===== src/rtl/cpu_writeback.sv =====
//==============================================================================
// cpu_writeback -- register-file writer: ALU results pass straight through,
// loads wait for memory, get byte/half-selected and extended, and stall upstream.
// Revision: 1.0
//==============================================================================
`default_nettype none

module cpu_writeback #(
    parameter int XLEN         = 32,
    parameter int LOAD_TIMEOUT = 16
) (
    input  logic            clk,
    input  logic            n_rst,
    input  logic            ex_valid,
    input  logic [4:0]      ex_rd,
    input  logic [XLEN-1:0] ex_result,
    input  logic            ex_is_load,
    input  logic [2:0]      ex_funct3,
    input  logic [1:0]      ex_addr_lo,
    input  logic            mem_rvalid,
    input  logic [XLEN-1:0] mem_rdata,
    output logic [4:0]      rd,
    output logic [XLEN-1:0] d,
    output logic            stall_pipeline,
    output logic            load_err
);

    localparam int          CW      = (LOAD_TIMEOUT > 2) ? $clog2(LOAD_TIMEOUT) : 1;
    localparam logic [CW-1:0] c_CNT_LAST = CW'(LOAD_TIMEOUT - 1);

    typedef enum logic [0:0] {
        S_IDLE = 1'b0,
        S_WAIT = 1'b1
    } state_t;

    state_t            r_state, w_state_nxt;
    logic [CW-1:0]     r_count, w_count_nxt;
    logic [4:0]        r_lat_rd, w_lat_rd_nxt;
    logic [2:0]        r_lat_f3, w_lat_f3_nxt;
    logic [1:0]        r_lat_addr, w_lat_addr_nxt;
    logic [4:0]        r_rd, w_rd_nxt;
    logic [XLEN-1:0]   r_d, w_d_nxt;
    logic              r_err, w_err_nxt;
    logic              w_stall;

    logic [7:0]        w_byte;
    logic [15:0]       w_half;
    logic [XLEN-1:0]   w_ext;

    // Lane selection uses the address captured at load acceptance.
    always_comb begin
        w_byte = 8'h00;
        case (r_lat_addr)
            2'd0:    w_byte = mem_rdata[7:0];
            2'd1:    w_byte = mem_rdata[15:8];
            2'd2:    w_byte = mem_rdata[23:16];
            default: w_byte = mem_rdata[31:24];
        endcase
        w_half = r_lat_addr[1] ? mem_rdata[31:16] : mem_rdata[15:0];
        case (r_lat_f3)
            3'b000:  w_ext = {{(XLEN-8){w_byte[7]}}, w_byte};
            3'b001:  w_ext = {{(XLEN-16){w_half[15]}}, w_half};
            3'b100:  w_ext = {{(XLEN-8){1'b0}}, w_byte};
            3'b101:  w_ext = {{(XLEN-16){1'b0}}, w_half};
            default: w_ext = mem_rdata;
        endcase
    end

    always_comb begin
        w_state_nxt    = r_state;
        w_count_nxt    = r_count;
        w_lat_rd_nxt   = r_lat_rd;
        w_lat_f3_nxt   = r_lat_f3;
        w_lat_addr_nxt = r_lat_addr;
        w_rd_nxt       = 5'd0;
        w_d_nxt        = r_d;
        w_err_nxt      = r_err;
        w_stall        = 1'b0;
        case (r_state)
            S_IDLE: begin
                if (mem_rvalid) begin
                    w_err_nxt = 1'b1;
                end
                if (ex_valid) begin
                    if (ex_is_load) begin
                        w_lat_rd_nxt   = ex_rd;
                        w_lat_f3_nxt   = ex_funct3;
                        w_lat_addr_nxt = ex_addr_lo;
                        w_count_nxt    = '0;
                        w_state_nxt    = S_WAIT;
                        w_stall        = 1'b1;
                    end else begin
                        w_rd_nxt = ex_rd;
                        w_d_nxt  = ex_result;
                    end
                end
            end
            S_WAIT: begin
                if (mem_rvalid) begin
                    w_rd_nxt    = r_lat_rd;
                    w_d_nxt     = w_ext;
                    w_state_nxt = S_IDLE;
                end else if (r_count == c_CNT_LAST) begin
                    w_err_nxt   = 1'b1;
                    w_state_nxt = S_IDLE;
                end else begin
                    w_count_nxt = r_count + 1'b1;
                    w_stall     = 1'b1;
                end
            end
            default: w_state_nxt = S_IDLE;
        endcase
    end

    always_ff @(posedge clk or negedge n_rst) begin
        if (!n_rst) begin
            r_state    <= S_IDLE;
            r_count    <= '0;
            r_lat_rd   <= 5'd0;
            r_lat_f3   <= 3'd0;
            r_lat_addr <= 2'd0;
            r_rd       <= 5'd0;
            r_d        <= '0;
            r_err      <= 1'b0;
        end else begin
            r_state    <= w_state_nxt;
            r_count    <= w_count_nxt;
            r_lat_rd   <= w_lat_rd_nxt;
            r_lat_f3   <= w_lat_f3_nxt;
            r_lat_addr <= w_lat_addr_nxt;
            r_rd       <= w_rd_nxt;
            r_d        <= w_d_nxt;
            r_err      <= w_err_nxt;
        end
    end

    // Gating with n_rst keeps stall low while reset is held, even with a load on the inputs.
    assign stall_pipeline = w_stall & n_rst;
    assign rd             = r_rd;
    assign d              = r_d;
    assign load_err       = r_err;

endmodule

`default_nettype wire


===== config.mk =====
export PLATFORM = ihp-sg13g2
export DESIGN_NAME = cpu_writeback
export DESIGN_NICKNAME = d
export VERILOG_FILES = /design/src/rtl/cpu_writeback.sv
export SDC_FILE = /design/constraint.sdc
export NUM_CORES = 1
export LEC_CHECK = 0
export ABC_AREA = 1
export BUFFER_PORTS_ARGS = -buffer_cell sg13g2_buf_2
export CAP_MARGIN = 0
export CORE_MARGIN = 30
export CORE_UTILIZATION = 47
export DETAILED_ROUTE_END_ITERATION = 10
export PLACE_DENSITY = 0.75
export SKIP_LAST_GASP = 1
export SYNTH_ARGS = -nofsm -noshare
export SYNTH_HDL_FRONTEND = slang
export SYNTH_SLANG_ARGS = --single-unit

===== constraint.sdc =====
create_clock -name clk -period 1.1 [get_ports clk]
set_clock_uncertainty 0.2 [all_clocks]
set_input_delay 0 -clock clk [delete_from_list [all_inputs] [get_ports clk]]
set_output_delay 0 -clock clk [all_outputs]
set_load 0.02 [all_outputs]

# Word-level counts from Yosys, hierarchy flattened
# Index checks and enable logic that the tools add are counted.
# word_totals
ff_bits	53
out_inout_bits	39
elab_cells	56
# op_classes
add_sub_neg	1
eq_ne	14
n_mux	25
n_bitwise	2
n_reduce_logical	6
# ops
cell	count
$pmux W32 S4	1
$mux W32	3
$pmux W32 S2	1
$pmux W8 S3	1
$mux W16	1
$mux W4	4
$mux W5	3
$ne A2 B2 Y1 const B	7
$pmux W5 S2	1
$reduce_and A3 Y1	3
$pmux W4 S2	1
$mux W1	7
$eq A3 B3 Y1 const B	2
$add A4 B1 Y4 const B	1
$eq A4 B4 Y1 const B	1
$pmux W1 S2	2
$reduce_and A4 Y1	1
$eq A3 B1 Y1 const B	1
$logic_not A3 Y1	1
$eq A2 B1 Y1 const B	1
$eq A2 B2 Y1 const B	1
$logic_not A2 Y1	1
$ne A2 B1 Y1 const B	1
$and A1 B1 Y1	1
$not A1 Y1	1

# Depth between registers and ports, before layout
# Gate-level depths: netlist (run 1).
# logic_depth
depth_word	5
mapped_depth	11
depth_no_buf	9

# Least setup slack after synthesis (run 1)
# Ideal clock, no wire load.
# synth_path
path_kind	register -> register
startpoint	register r_lat_f3[1]
endpoint	register r_d[8] (netlist: d[8])
arrival_ps	819
required_ps	783
slack_ps	-36
stages_incl_launch_ff	10
n_path_buf	2
synth_period_minus_slack_ps	1136
path_cell_list	dfrbpq_1 -> buf_8 -> nor3_2 -> nand2_2 -> nand2_2 -> nand2_2 -> buf_4 -> nand2_1 -> nand3_1 -> nand2_1
# synth_between
elab_chain_len	4
word_cells_on_any_way	7
cone_classes	eq/ne: 3; mux: 3; reduce/logical: 1
# synth_lines
element	line_no	text
start, declared	39	logic [2:0] r_lat_f3, w_lat_f3_nxt;
start signal, assigned	129	r_lat_f3 <= w_lat_f3_nxt;
$eq A3 B3 Y1, or another cell as far along	60	case (r_lat_f3)
$pmux W32 S4 (*)	60	
$mux W32 (*)	99	if (mem_rvalid) begin
$pmux W32 S2 (*)	79	case (r_state)
end signal, assigned	132	r_d <= w_d_nxt;
end, declared	42	logic [XLEN-1:0] r_d, w_d_nxt;
# Mark *: on every way between the ends. The rest lies on a longest branch, timed or not. The select of a mux whose other input is x is not followed.
# A chain may end at the register's enable or synchronous reset.

# Final worst setup path (run 1)
# layout_path
startpoint	register r_lat_addr[1]
endpoint	register r_d[26] (netlist: d[26])
# layout_between
elab_chain_len	5
word_cells_on_any_way	8
cone_classes	eq/ne: 2; mux: 5; reduce/logical: 1
# layout_lines
element	line_no	text
start, declared	40	logic [1:0] r_lat_addr, w_lat_addr_nxt;
start signal, assigned	130	r_lat_addr <= w_lat_addr_nxt;
$eq A2 B2 Y1, or another cell as far along	53	case (r_lat_addr)
$pmux W8 S3	53	
$pmux W32 S4 (*)	60	
$mux W32 (*)	99	
$pmux W32 S2 (*)	79	
# Marks and branches as above.

==> results of run 1 <==
==> synth_stat cells, types with 2 or more instances <==
cell type,count,area (um2)
o21ai_1,29,263
buf_4,3,43.5
buf_8,2,47.2
dfrbpq_1,53,2600
buf_2,3,27.2
nand2_2,5,54.4
buf_1,16,116
a21o_1,17,216
nand2b_1,16,145
inv_1,33,180
nand3_1,32,290
nor2_2,3,32.7
nand2_1,129,936
nor3_2,2,32.7
a21oi_1,52,472
nor2_1,18,131
inv_2,2,14.5
==> per-layer routing <==
layer   up-vias  share of wire (%)
Metal5        -              0.034
Metal4        6                7.8
Metal3      226                 40
Metal2     1880                 52
Metal1     1981                  -
==> cell usage in the layout (no fill, tap or decap), types with 17 or more instances in the layout <==
cell,count
buf_1,57
nand3_1,32
dlygate4sd3_1,82
buf_8,29
a21o_1,17
a21oi_1,44
o21ai_1,29
dfrbpq_1,45
nand2_2,33
buf_2,125
nand2_1,101
inv_1,29
==> logic make-up after synthesis <==
group / after synthesis / share of synthesized area (%)
buf+inv: 59 / 7.58
compound gates: 99 / 17.0
flops: 53 / 46.0
simple gates: 209 / 29.4
==> final timing paths <==
kind                       slack (ns)     to          start  cells past startpoint
setup / recovery                -0.16  d[26]  r_lat_addr[1]                     10
max in group asynchronous        0.27   d[0]          n_rst                      3
hold reg to reg                  0.09  d[20]          d[20]                      2
min in group asynchronous        0.03  d[29]          n_rst                      2
setup reg to reg                -0.16  d[26]  r_lat_addr[1]                     10
hold / removal                 0.0007  rd[4]       ex_valid                      7
==> sequential cells by signal, summed over array words and instances (netlist names) <==
name / count
r_lat_addr: 2
r_count: 4
load_err: 1
rd: 5
d: 32
r_state: 1
r_lat_f3: 3
r_lat_rd: 5
==> final cells by class <==
cell class	instances	area [um2]
Timing Repair Buffer	303	3870
Multi-Input combinational cell	308	2780
Sequential cell	53	2610
Fill cell	394	1890
Inverter	35	232
Clock buffer	9	131
Clock inverter	3	16.3
==> repair_timing <==
item,4_1_cts,5_1_grt
endpoints found under the setup margin,50,49
pin swaps,21,25
setup buffers,17,6
resized for setup,55,49
hold endpoints to repair,52,2
==> worst max-delay path: stages (launching register included) <==
cell and delay (ns):
dfrbpq_2 0.25, inv_4 0.05, nand2_2 0.03, nand2_2 0.07, nand2_2 0.04, nand2_2 0.06, nand2_2 0.09, buf_8 0.11
nand3_1 0.10, nand2_1 0.07, nand2_2 0.06
==> power breakdown <==
group          switching (mW)  internal [mW]
registers               0.176           3.15
logic                    1.11           1.08
clock network           0.460          0.311
==> through the flow <==
stage	power, mW	hold slack (ns)
3_5_place_dp	4.96	-0.0183
5_1_grt	6.54	-0.0186
6_report	6.29	0.000746
3_3_place_gp	4.91	-0.0228
4_1_cts	6.07	0.0107
2_1_floorplan	4.16	-0.103
==> impl_metrics.tcl, run 1 <==
set metrics [dict create \
    status "complete, but fails checks" \
    violations "negative setup slack" \
    tap_cells 0 \
    p_leak_nw 228 \
    routedLengthmetal2_um 10700 \
    clock-root-buffer "buf_4" \
    powerDensity_nw_per_um2 652 \
    ys_warn_count 1 \
    clkTransAtPathRegs_ns 0.06 \
    drv_fanout 0 \
    track_usage_pct 9.13 \
    metal4_length_um 1600 \
    start_util_pct 49.0 \
    syn_inst 420 \
    cts_buffers 9 \
    cts_tree "done" \
    wl_metal3_um 8230 \
    rows 28 \
    grt_util_metal3_pct 13.2 \
    die_height_um 170 \
    period_minus_slack_ns 1.26 \
    irDropWorstVdd_mv 14.7 \
    synth_seq_cells 53 \
    synth.distinct_cells 22 \
    drt_pass1_iterations 5 \
    grt.metal4_usage_pct 0.702 \
    synth_flop_cell "dfrbpq_1" \
    cts_max_level 3 \
    syn_nets 499 \
    drc 0 \
    overflow 0 \
    busiest_layer "Metal2" \
    globalplace.congestion 0.589 \
    final-hold-violation-count 0 \
    die-area_um2 28800 \
    clkLatencyLatePin_ns 0.25 \
    crit_fanout 7 \
    grt_max_degree 9 \
    wirelength_um 20500 \
    setup_viol 38 \
    design_area_um2 9640 \
    maxCapViolations 0 \
    clock_path_buffers 2 \
    hold_path_class "primary input to flip-flop" \
    rsz0062_at_grt "yes" \
    grt_pass1_wl_um 28800 \
    n_antenna_cell 0 \
    final_antenna_net_count 0 \
    relSlewSlack_pct 90.8 \
    nets 789 \
    path_class "flip-flop to flip-flop" \
    tns_ns -3.87 \
    cp-end-kind "flip-flop" \
    syn_avg_cell_area_um2 13.4 \
    postCtsHoldBufs 82 \
    dp.cells 601 \
    antenna_found_initial 0 \
    wl_per_cell_um 28.9 \
    grt_pass1_vias 4013 \
    pre_cts_slack_ns -0.119 \
    drive_gt1_share_pct 33.6 \
    ys_seq_area_share_pct 46.0 \
    fp.dieW_um 170 \
    stdcell_count 711 \
    required_ns 1.02 \
    drtIter0Drc 302 \
    ios 118 \
    vias 4093 \
    clock_sinks 53 \
    fmax_ghz 0.793 \
    port_buffers 117 \
    worst_slack_ns -0.161 \
    worstMarginPinSlew_ns 0.230 \
    final_core_util_pct 83.6 \
    arrival_ns 1.19 \
    post_dp_cell_area_um2 7390 \
    detailed_place_hpwl_um 13800 \
    area_growth_pct 70.7 \
    gr-usage-metal2_pct 23.8 \
    slew_viol_final 0 \
    core_region_area_um2 11500 \
    start_kind "flip-flop" \
    via_per_inst 5.76 \
    synthesis.area_um2 5650 \
    fin_crit_sh_pct 115 \
]
Note: power is estimated with default switching activity, not from simulation.
==> run 2: changes to the inputs <==
Settings changed: CORE_MARGIN 30 to 20, CTS_CLUSTER_DIAMETER set to 80, GPL_ROUTABILITY_DRIVEN set to 0.
==> run 2 against run 1 <==
  * The run still ends with negative setup slack unresolved
  * Hold slack better by 0.0057 ns
  * Routed wire length down 9.3%
  * Utilization down 1.5 points
  * Sequential share of layout area up 0.37 points
  * Final cell count up 0.70%
  * Total power down 1.5%
  * Critical path depth down 1
  * Combinational power down 3%
  * First-iteration DRC count up 5.6%
  * Flip-flop and latch count unchanged
  * Register-to-register slack better by 0.04 ns
==> impl_metrics.tcl, run 2 (synthesis results as in run 1) <==
set metrics [dict create \
    worstMarginPinSlew_ns 0.253 \
    cts_buffers 9 \
    relSlewSlack_pct 89.9 \
    drc 0 \
    violations "negative setup slack" \
    worst_slack_ns -0.121 \
    area_growth_pct 68.3 \
    r2r_slack_ns -0.12 \
    largest_register_ffs 32 \
    required_ns 1.02 \
    start_kind "flip-flop" \
    clock_path_buffers 2 \
    wl_per_cell_um 26.0 \
    drv_fanout 0 \
    topRoutingLayerUsed "Metal5" \
    cts_max_level 3 \
    grt_max_degree 9 \
    wl_metal3_um 7250 \
    path_class "flip-flop to flip-flop" \
    p_leak_nw 228 \
    tap_cells 0 \
    powerDensity_nw_per_um2 651 \
    irDropWorstVdd_mv 8.64 \
    crit_fanout 7 \
    mostFrequentLayoutCells "132 x buf_2, 111 x nand2_1, 78 x dlygate4sd3_1" \
    drt_pass1_iterations 4 \
    final_antenna_net_count 0 \
    die-area_um2 22400 \
    drive_gt1_share_pct 33.4 \
    maxCapViolations 0 \
    layout.cells.most_common "buf_2" \
    port_buffers 117 \
    die_height_um 150 \
    r2r_cells 9 \
    wirelength_um 18600 \
    clock_sinks 53 \
    fill_cells 437 \
    metal4_length_um 1100 \
    tns_ns -2.63 \
    postCtsHoldBufs 78 \
    rows 28 \
    rsz0062_at_grt "yes" \
    clkLatencyLatePin_ns 0.24 \
    period_minus_slack_ns 1.22 \
    status "complete, but fails checks" \
    nets 794 \
    overflow 0 \
    track_usage_pct 10.9 \
    p_total_mw 6.19 \
    hold_path_class "primary input to flip-flop" \
    arrival_ns 1.15 \
    fmax_ghz 0.819 \
    fin_crit_sh_pct 111 \
    core_region_area_um2 11600 \
    detailed_place_hpwl_um 12400 \
    start_util_pct 48.8 \
    min_path_cells 6 \
    grt_pass1_wl_um 27200 \
    clkTransAtPathRegs_ns 0.05 \
    grt_pass1_vias 3983 \
    n_antenna_cell 0 \
    setup_viol 34 \
    whs_ns 0.00642 \
    antenna_found_initial 0 \
    fp.dieW_um 150 \
    post_dp_cell_area_um2 7390 \
    cp-end-kind "flip-flop" \
    vias 4082 \
    routedLengthmetal2_um 10200 \
    clock-root-buffer "buf_4" \
    final-hold-violation-count 0 \
    via_per_inst 5.70 \
    final_core_util_pct 82.1 \
    ios 118 \
    design_area_um2 9510 \
    slew_viol_final 0 \
    drtIter0Drc 319 \
    cts_tree "done" \
]
==> run 2: cell types whose count changed in the layout (fill, tap and decap cells not counted), sizes merged <==
cell and change:
buf +9, dlygate4sd3 -4
==> run 2: area by class of cell <==
| type | count | area [um2] | area share, % |
|---|---|---|---|
| inverter | 35 | 232 | 2.44 |
| clock buffer | 9 | 131 | 1.37 |
| timing repair buffer | 308 | 3770 | 39.6 |
| multi-input combinational | 308 | 2750 | 29.0 |
| clock inverter | 3 | 16.3 | 0.172 |
| sequential | 53 | 2610 | 27.4 |
==> run 2: power by group <==
group          total (mW)  internal, mW  switching (mW)
logic                2.12          1.06            1.06
registers            3.34          3.15           0.185
clock network       0.733         0.310           0.423
==> run 2: worst max-delay path, stage by stage (launching register included) <==
cell      delay, ns
dfrbpq_2       0.23
buf_1          0.09
nand2_2        0.05
inv_4          0.04
nor2_2         0.11
buf_8          0.13
buf_8          0.08
buf_1          0.06
nand2_1        0.06
nand2_1        0.05
==> run 2: repair_timing <==
| action | CTS | global route |
|---|---|---|
| pin swaps | 20 | 24 |
| endpoints found under the setup margin | 46 | 52 |
| hold endpoints to repair | 65 | 1 |
| resized for setup | 53 | 40 |
| cloned | 0 | 0 |
| setup buffers | 13 | 26 |
==> run 2: worst paths after layout <==
| path | from | end |
|---|---|---|
| worst max-delay path | r_state | d[23] |
| worst min-delay path | ex_is_load | rd[3] |
| worst max register to register | r_state | d[23] |
| worst min register to register | r_lat_rd[0] | rd[0] |
| max in group asynchronous | n_rst | r_lat_f3[0] |
| min in group asynchronous | n_rst | r_lat_f3[2] |
==> run 2: stage by stage <==
| step | std cells | setup slack, ns |
|---|---|---|
| floorplan | 420 | -0.0231 |
| global placement | 597 | -0.114 |
| detailed placement | 597 | -0.142 |
| finish | 716 | -0.121 |
| CTS | 700 | -0.0552 |
| global route | 716 | -0.171 |
==> run 2: layer usage <==
layer / vias up / global-route usage (%)
Metal1: 1996 / -
Metal4: 4 / 0.544
Metal3: 179 / 15.0
Metal5: - / 0
Metal2: 1903 / 30.0
==> run 3: changes to the inputs <==
Settings changed: SKIP_LAST_GASP 1 to not set.
==> run 3 against run 2 <==
  * The run ends with negative hold slack, negative setup slack unresolved
  * Sequential power about the same
  * Flip-flop and latch count stayed put
  * Critical path depth unchanged
  * Register-to-register slack got worse by 0.02 ns
  * Maximum frequency is 1.4% lower
  * Sequential share of layout area fell by 0.26 points
  * Setup slack worse by 0.017 ns
  * First-iteration DRC count increased by 16%
  * Combinational power up 2%
  * Clock power increased by 1%
  * Final cell count unchanged
  * Via count decreased by 0.78%
  * Critical endpoint unchanged
  * Largest cell class unchanged
  * Highest routed layer unchanged
==> impl_metrics.tcl, run 3 (synthesis results as in run 1) <==
set metrics [dict create \
    design_area_um2 9600 \
    mostFrequentLayoutCells "128 x buf_2, 108 x nand2_1, 78 x dlygate4sd3_1" \
    maxCapViolations 0 \
    r2r_cells 9 \
    area_growth_pct 70.0 \
    vias 4050 \
    powerDensity_nw_per_um2 650 \
    crit_fanout 7 \
    status "complete, but fails checks" \
    core_region_area_um2 11600 \
    r2r-end "d[23]" \
    p_leak_nw 225 \
    worstMarginPinSlew_ns 0.249 \
    irDropWorstVdd_mv 9.36 \
    cp-startpoint "r_state" \
    crit_cells 9 \
    hold_path_class "primary input to flip-flop" \
    comb_power_share_pct 34.6 \
    n_antenna_cell 0 \
    die-area_um2 22400 \
    clock-root-buffer "buf_4" \
    slew_viol_final 0 \
    start_kind "flip-flop" \
    drv_fanout 0 \
    max_stage_delay_ns 0.24 \
    r2r_slack_ns -0.14 \
    grt_pass1_vias 3973 \
    arrival_ns 1.16 \
    clock_sinks 53 \
    post_dp_cell_area_um2 7390 \
    path_class "flip-flop to flip-flop" \
    wl_per_cell_um 26.2 \
    layout.cells.most_common "buf_2" \
    clkTransAtPathRegs_ns 0.06 \
    violations "negative hold slack, negative setup slack" \
    period_minus_slack_ns 1.24 \
    start_util_pct 48.8 \
    final_antenna_net_count 0 \
    largest_register_ffs 32 \
    postCtsHoldBufs 78 \
    port_buffers 117 \
    nets 794 \
    whs_ns -0.0275 \
    fmax_ghz 0.808 \
    via_per_inst 5.66 \
    switching_share_pct 27.2 \
    drc 0 \
    clkLatencyLatePin_ns 0.24 \
    clock_path_buffers 2 \
    overflow 0 \
    cp-end-kind "flip-flop" \
    setup_viol 35 \
    p_int_mw 4.54 \
    rsz0062_at_grt "yes" \
    slowest_stage "dfrbpq_2" \
    drtIter0Drc 371 \
    required_ns 1.02 \
    rows 28 \
    drive_gt1_share_pct 34.1 \
    drt_pass1_iterations 5 \
    final-hold-violation-count 5 \
    crit_end "d[23]" \
    wirelength_um 18800 \
    die_height_um 150 \
    critPathBufInv 5 \
    final_core_util_pct 82.9 \
    antenna_found_initial 0 \
    cts_tree "done" \
    grt_pass1_wl_um 27000 \
    ios 118 \
    r2r-start "r_state" \
    path_cells "buf_1 > nand2_2 > inv_4 > nor2_2 > buf_8 > buf_8 > buf_1 > nand2_1 > nand2_1" \
    cts_buffers 9 \
    power.clock.fraction_pct 11.9 \
    seq_power_share_pct 53.5 \
    worst_slack_ns -0.138 \
    detailed_place_hpwl_um 12400 \
    tap_cells 0 \
    grt_max_degree 9 \
    track_usage_pct 10.8 \
    fin_crit_sh_pct 113 \
    relSlewSlack_pct 90.1 \
    crit_family "buffers and inverters" \
    p_sw_mw 1.69 \
    cts_max_level 3 \
    fp.dieW_um 150 \
]
## run 3: worst register-to-register path, stage delays in order (launching register included)
cell and delay, ns:
dfrbpq_2 0.24, buf_1 0.10, nand2_2 0.05, inv_4 0.04, nor2_2 0.11, buf_8 0.14, buf_8 0.09, buf_1 0.06
nand2_1 0.06, nand2_1 0.06
## run 3: layout make-up
cell class | instances | area [um2]
multi-input cells | 308 | 2770
fillers | 434 | 1980
repair buffers | 308 | 3840
clock buffers | 9 | 131
flip-flops and latches | 53 | 2610
inverters | 35 | 236
clock inverters | 3 | 16.3
## run 3: what timing repair did
| action | 4_1_cts | 5_1_grt |
|---|---|---|
| pin swaps | 20 | 22 |
| endpoints found under the setup margin | 46 | 52 |
| resized for setup | 57 | 49 |
| setup buffers | 13 | 26 |
| hold endpoints to repair | 65 | 6 |
## run 3: power groups by stage
stage	registers, mW	logic (mW)	clock network (mW)
after floorplan	3.48	0.680	0
after global routing	3.36	2.31	0.825
after global placement	3.32	1.58	0
after detailed placement	3.33	1.61	0
after CTS	3.32	1.92	0.761
final	3.34	2.16	0.743
## run 3: worst min path at each step
stage | cells after the start | endpoint | startpoint | slack [ns]
floorplan | 0 | d[0] | n_rst | -0.10
CTS | 6 | d[2] | ex_is_load | 0.009
detailed placement | 3 | r_lat_f3[0] | ex_funct3[0] | -0.02
global placement | 3 | r_lat_f3[0] | ex_funct3[0] | -0.02
finish | 6 | rd[3] | ex_is_load | -0.03
global route | 6 | rd[3] | ex_is_load | -0.03
## run 3: per-stage QoR
step / TNS [ns] / worst slack [ns] / total power, mW / std cells
after global routing: -4.62 / -0.179 / 6.50 / 716
after global placement: -2.13 / -0.114 / 4.90 / 597
after detailed placement: -3.16 / -0.142 / 4.94 / 597
final: -2.90 / -0.138 / 6.24 / 716
after CTS: -1.21 / -0.0552 / 6.00 / 700
after floorplan: -0.206 / -0.0231 / 4.16 / 420
## run 3: metal layers
layer / share of wire, % / track usage, % / up-vias / routed length, um
Metal3: 39 / 15.0 / 174 / 7400
Metal2: 55 / 29.6 / 1878 / 10300
Metal1: - / - / 1993 / -
Metal4: 5.6 / 0.544 / 5 / 1050
Metal5: 0.24 / 0 / - / 45
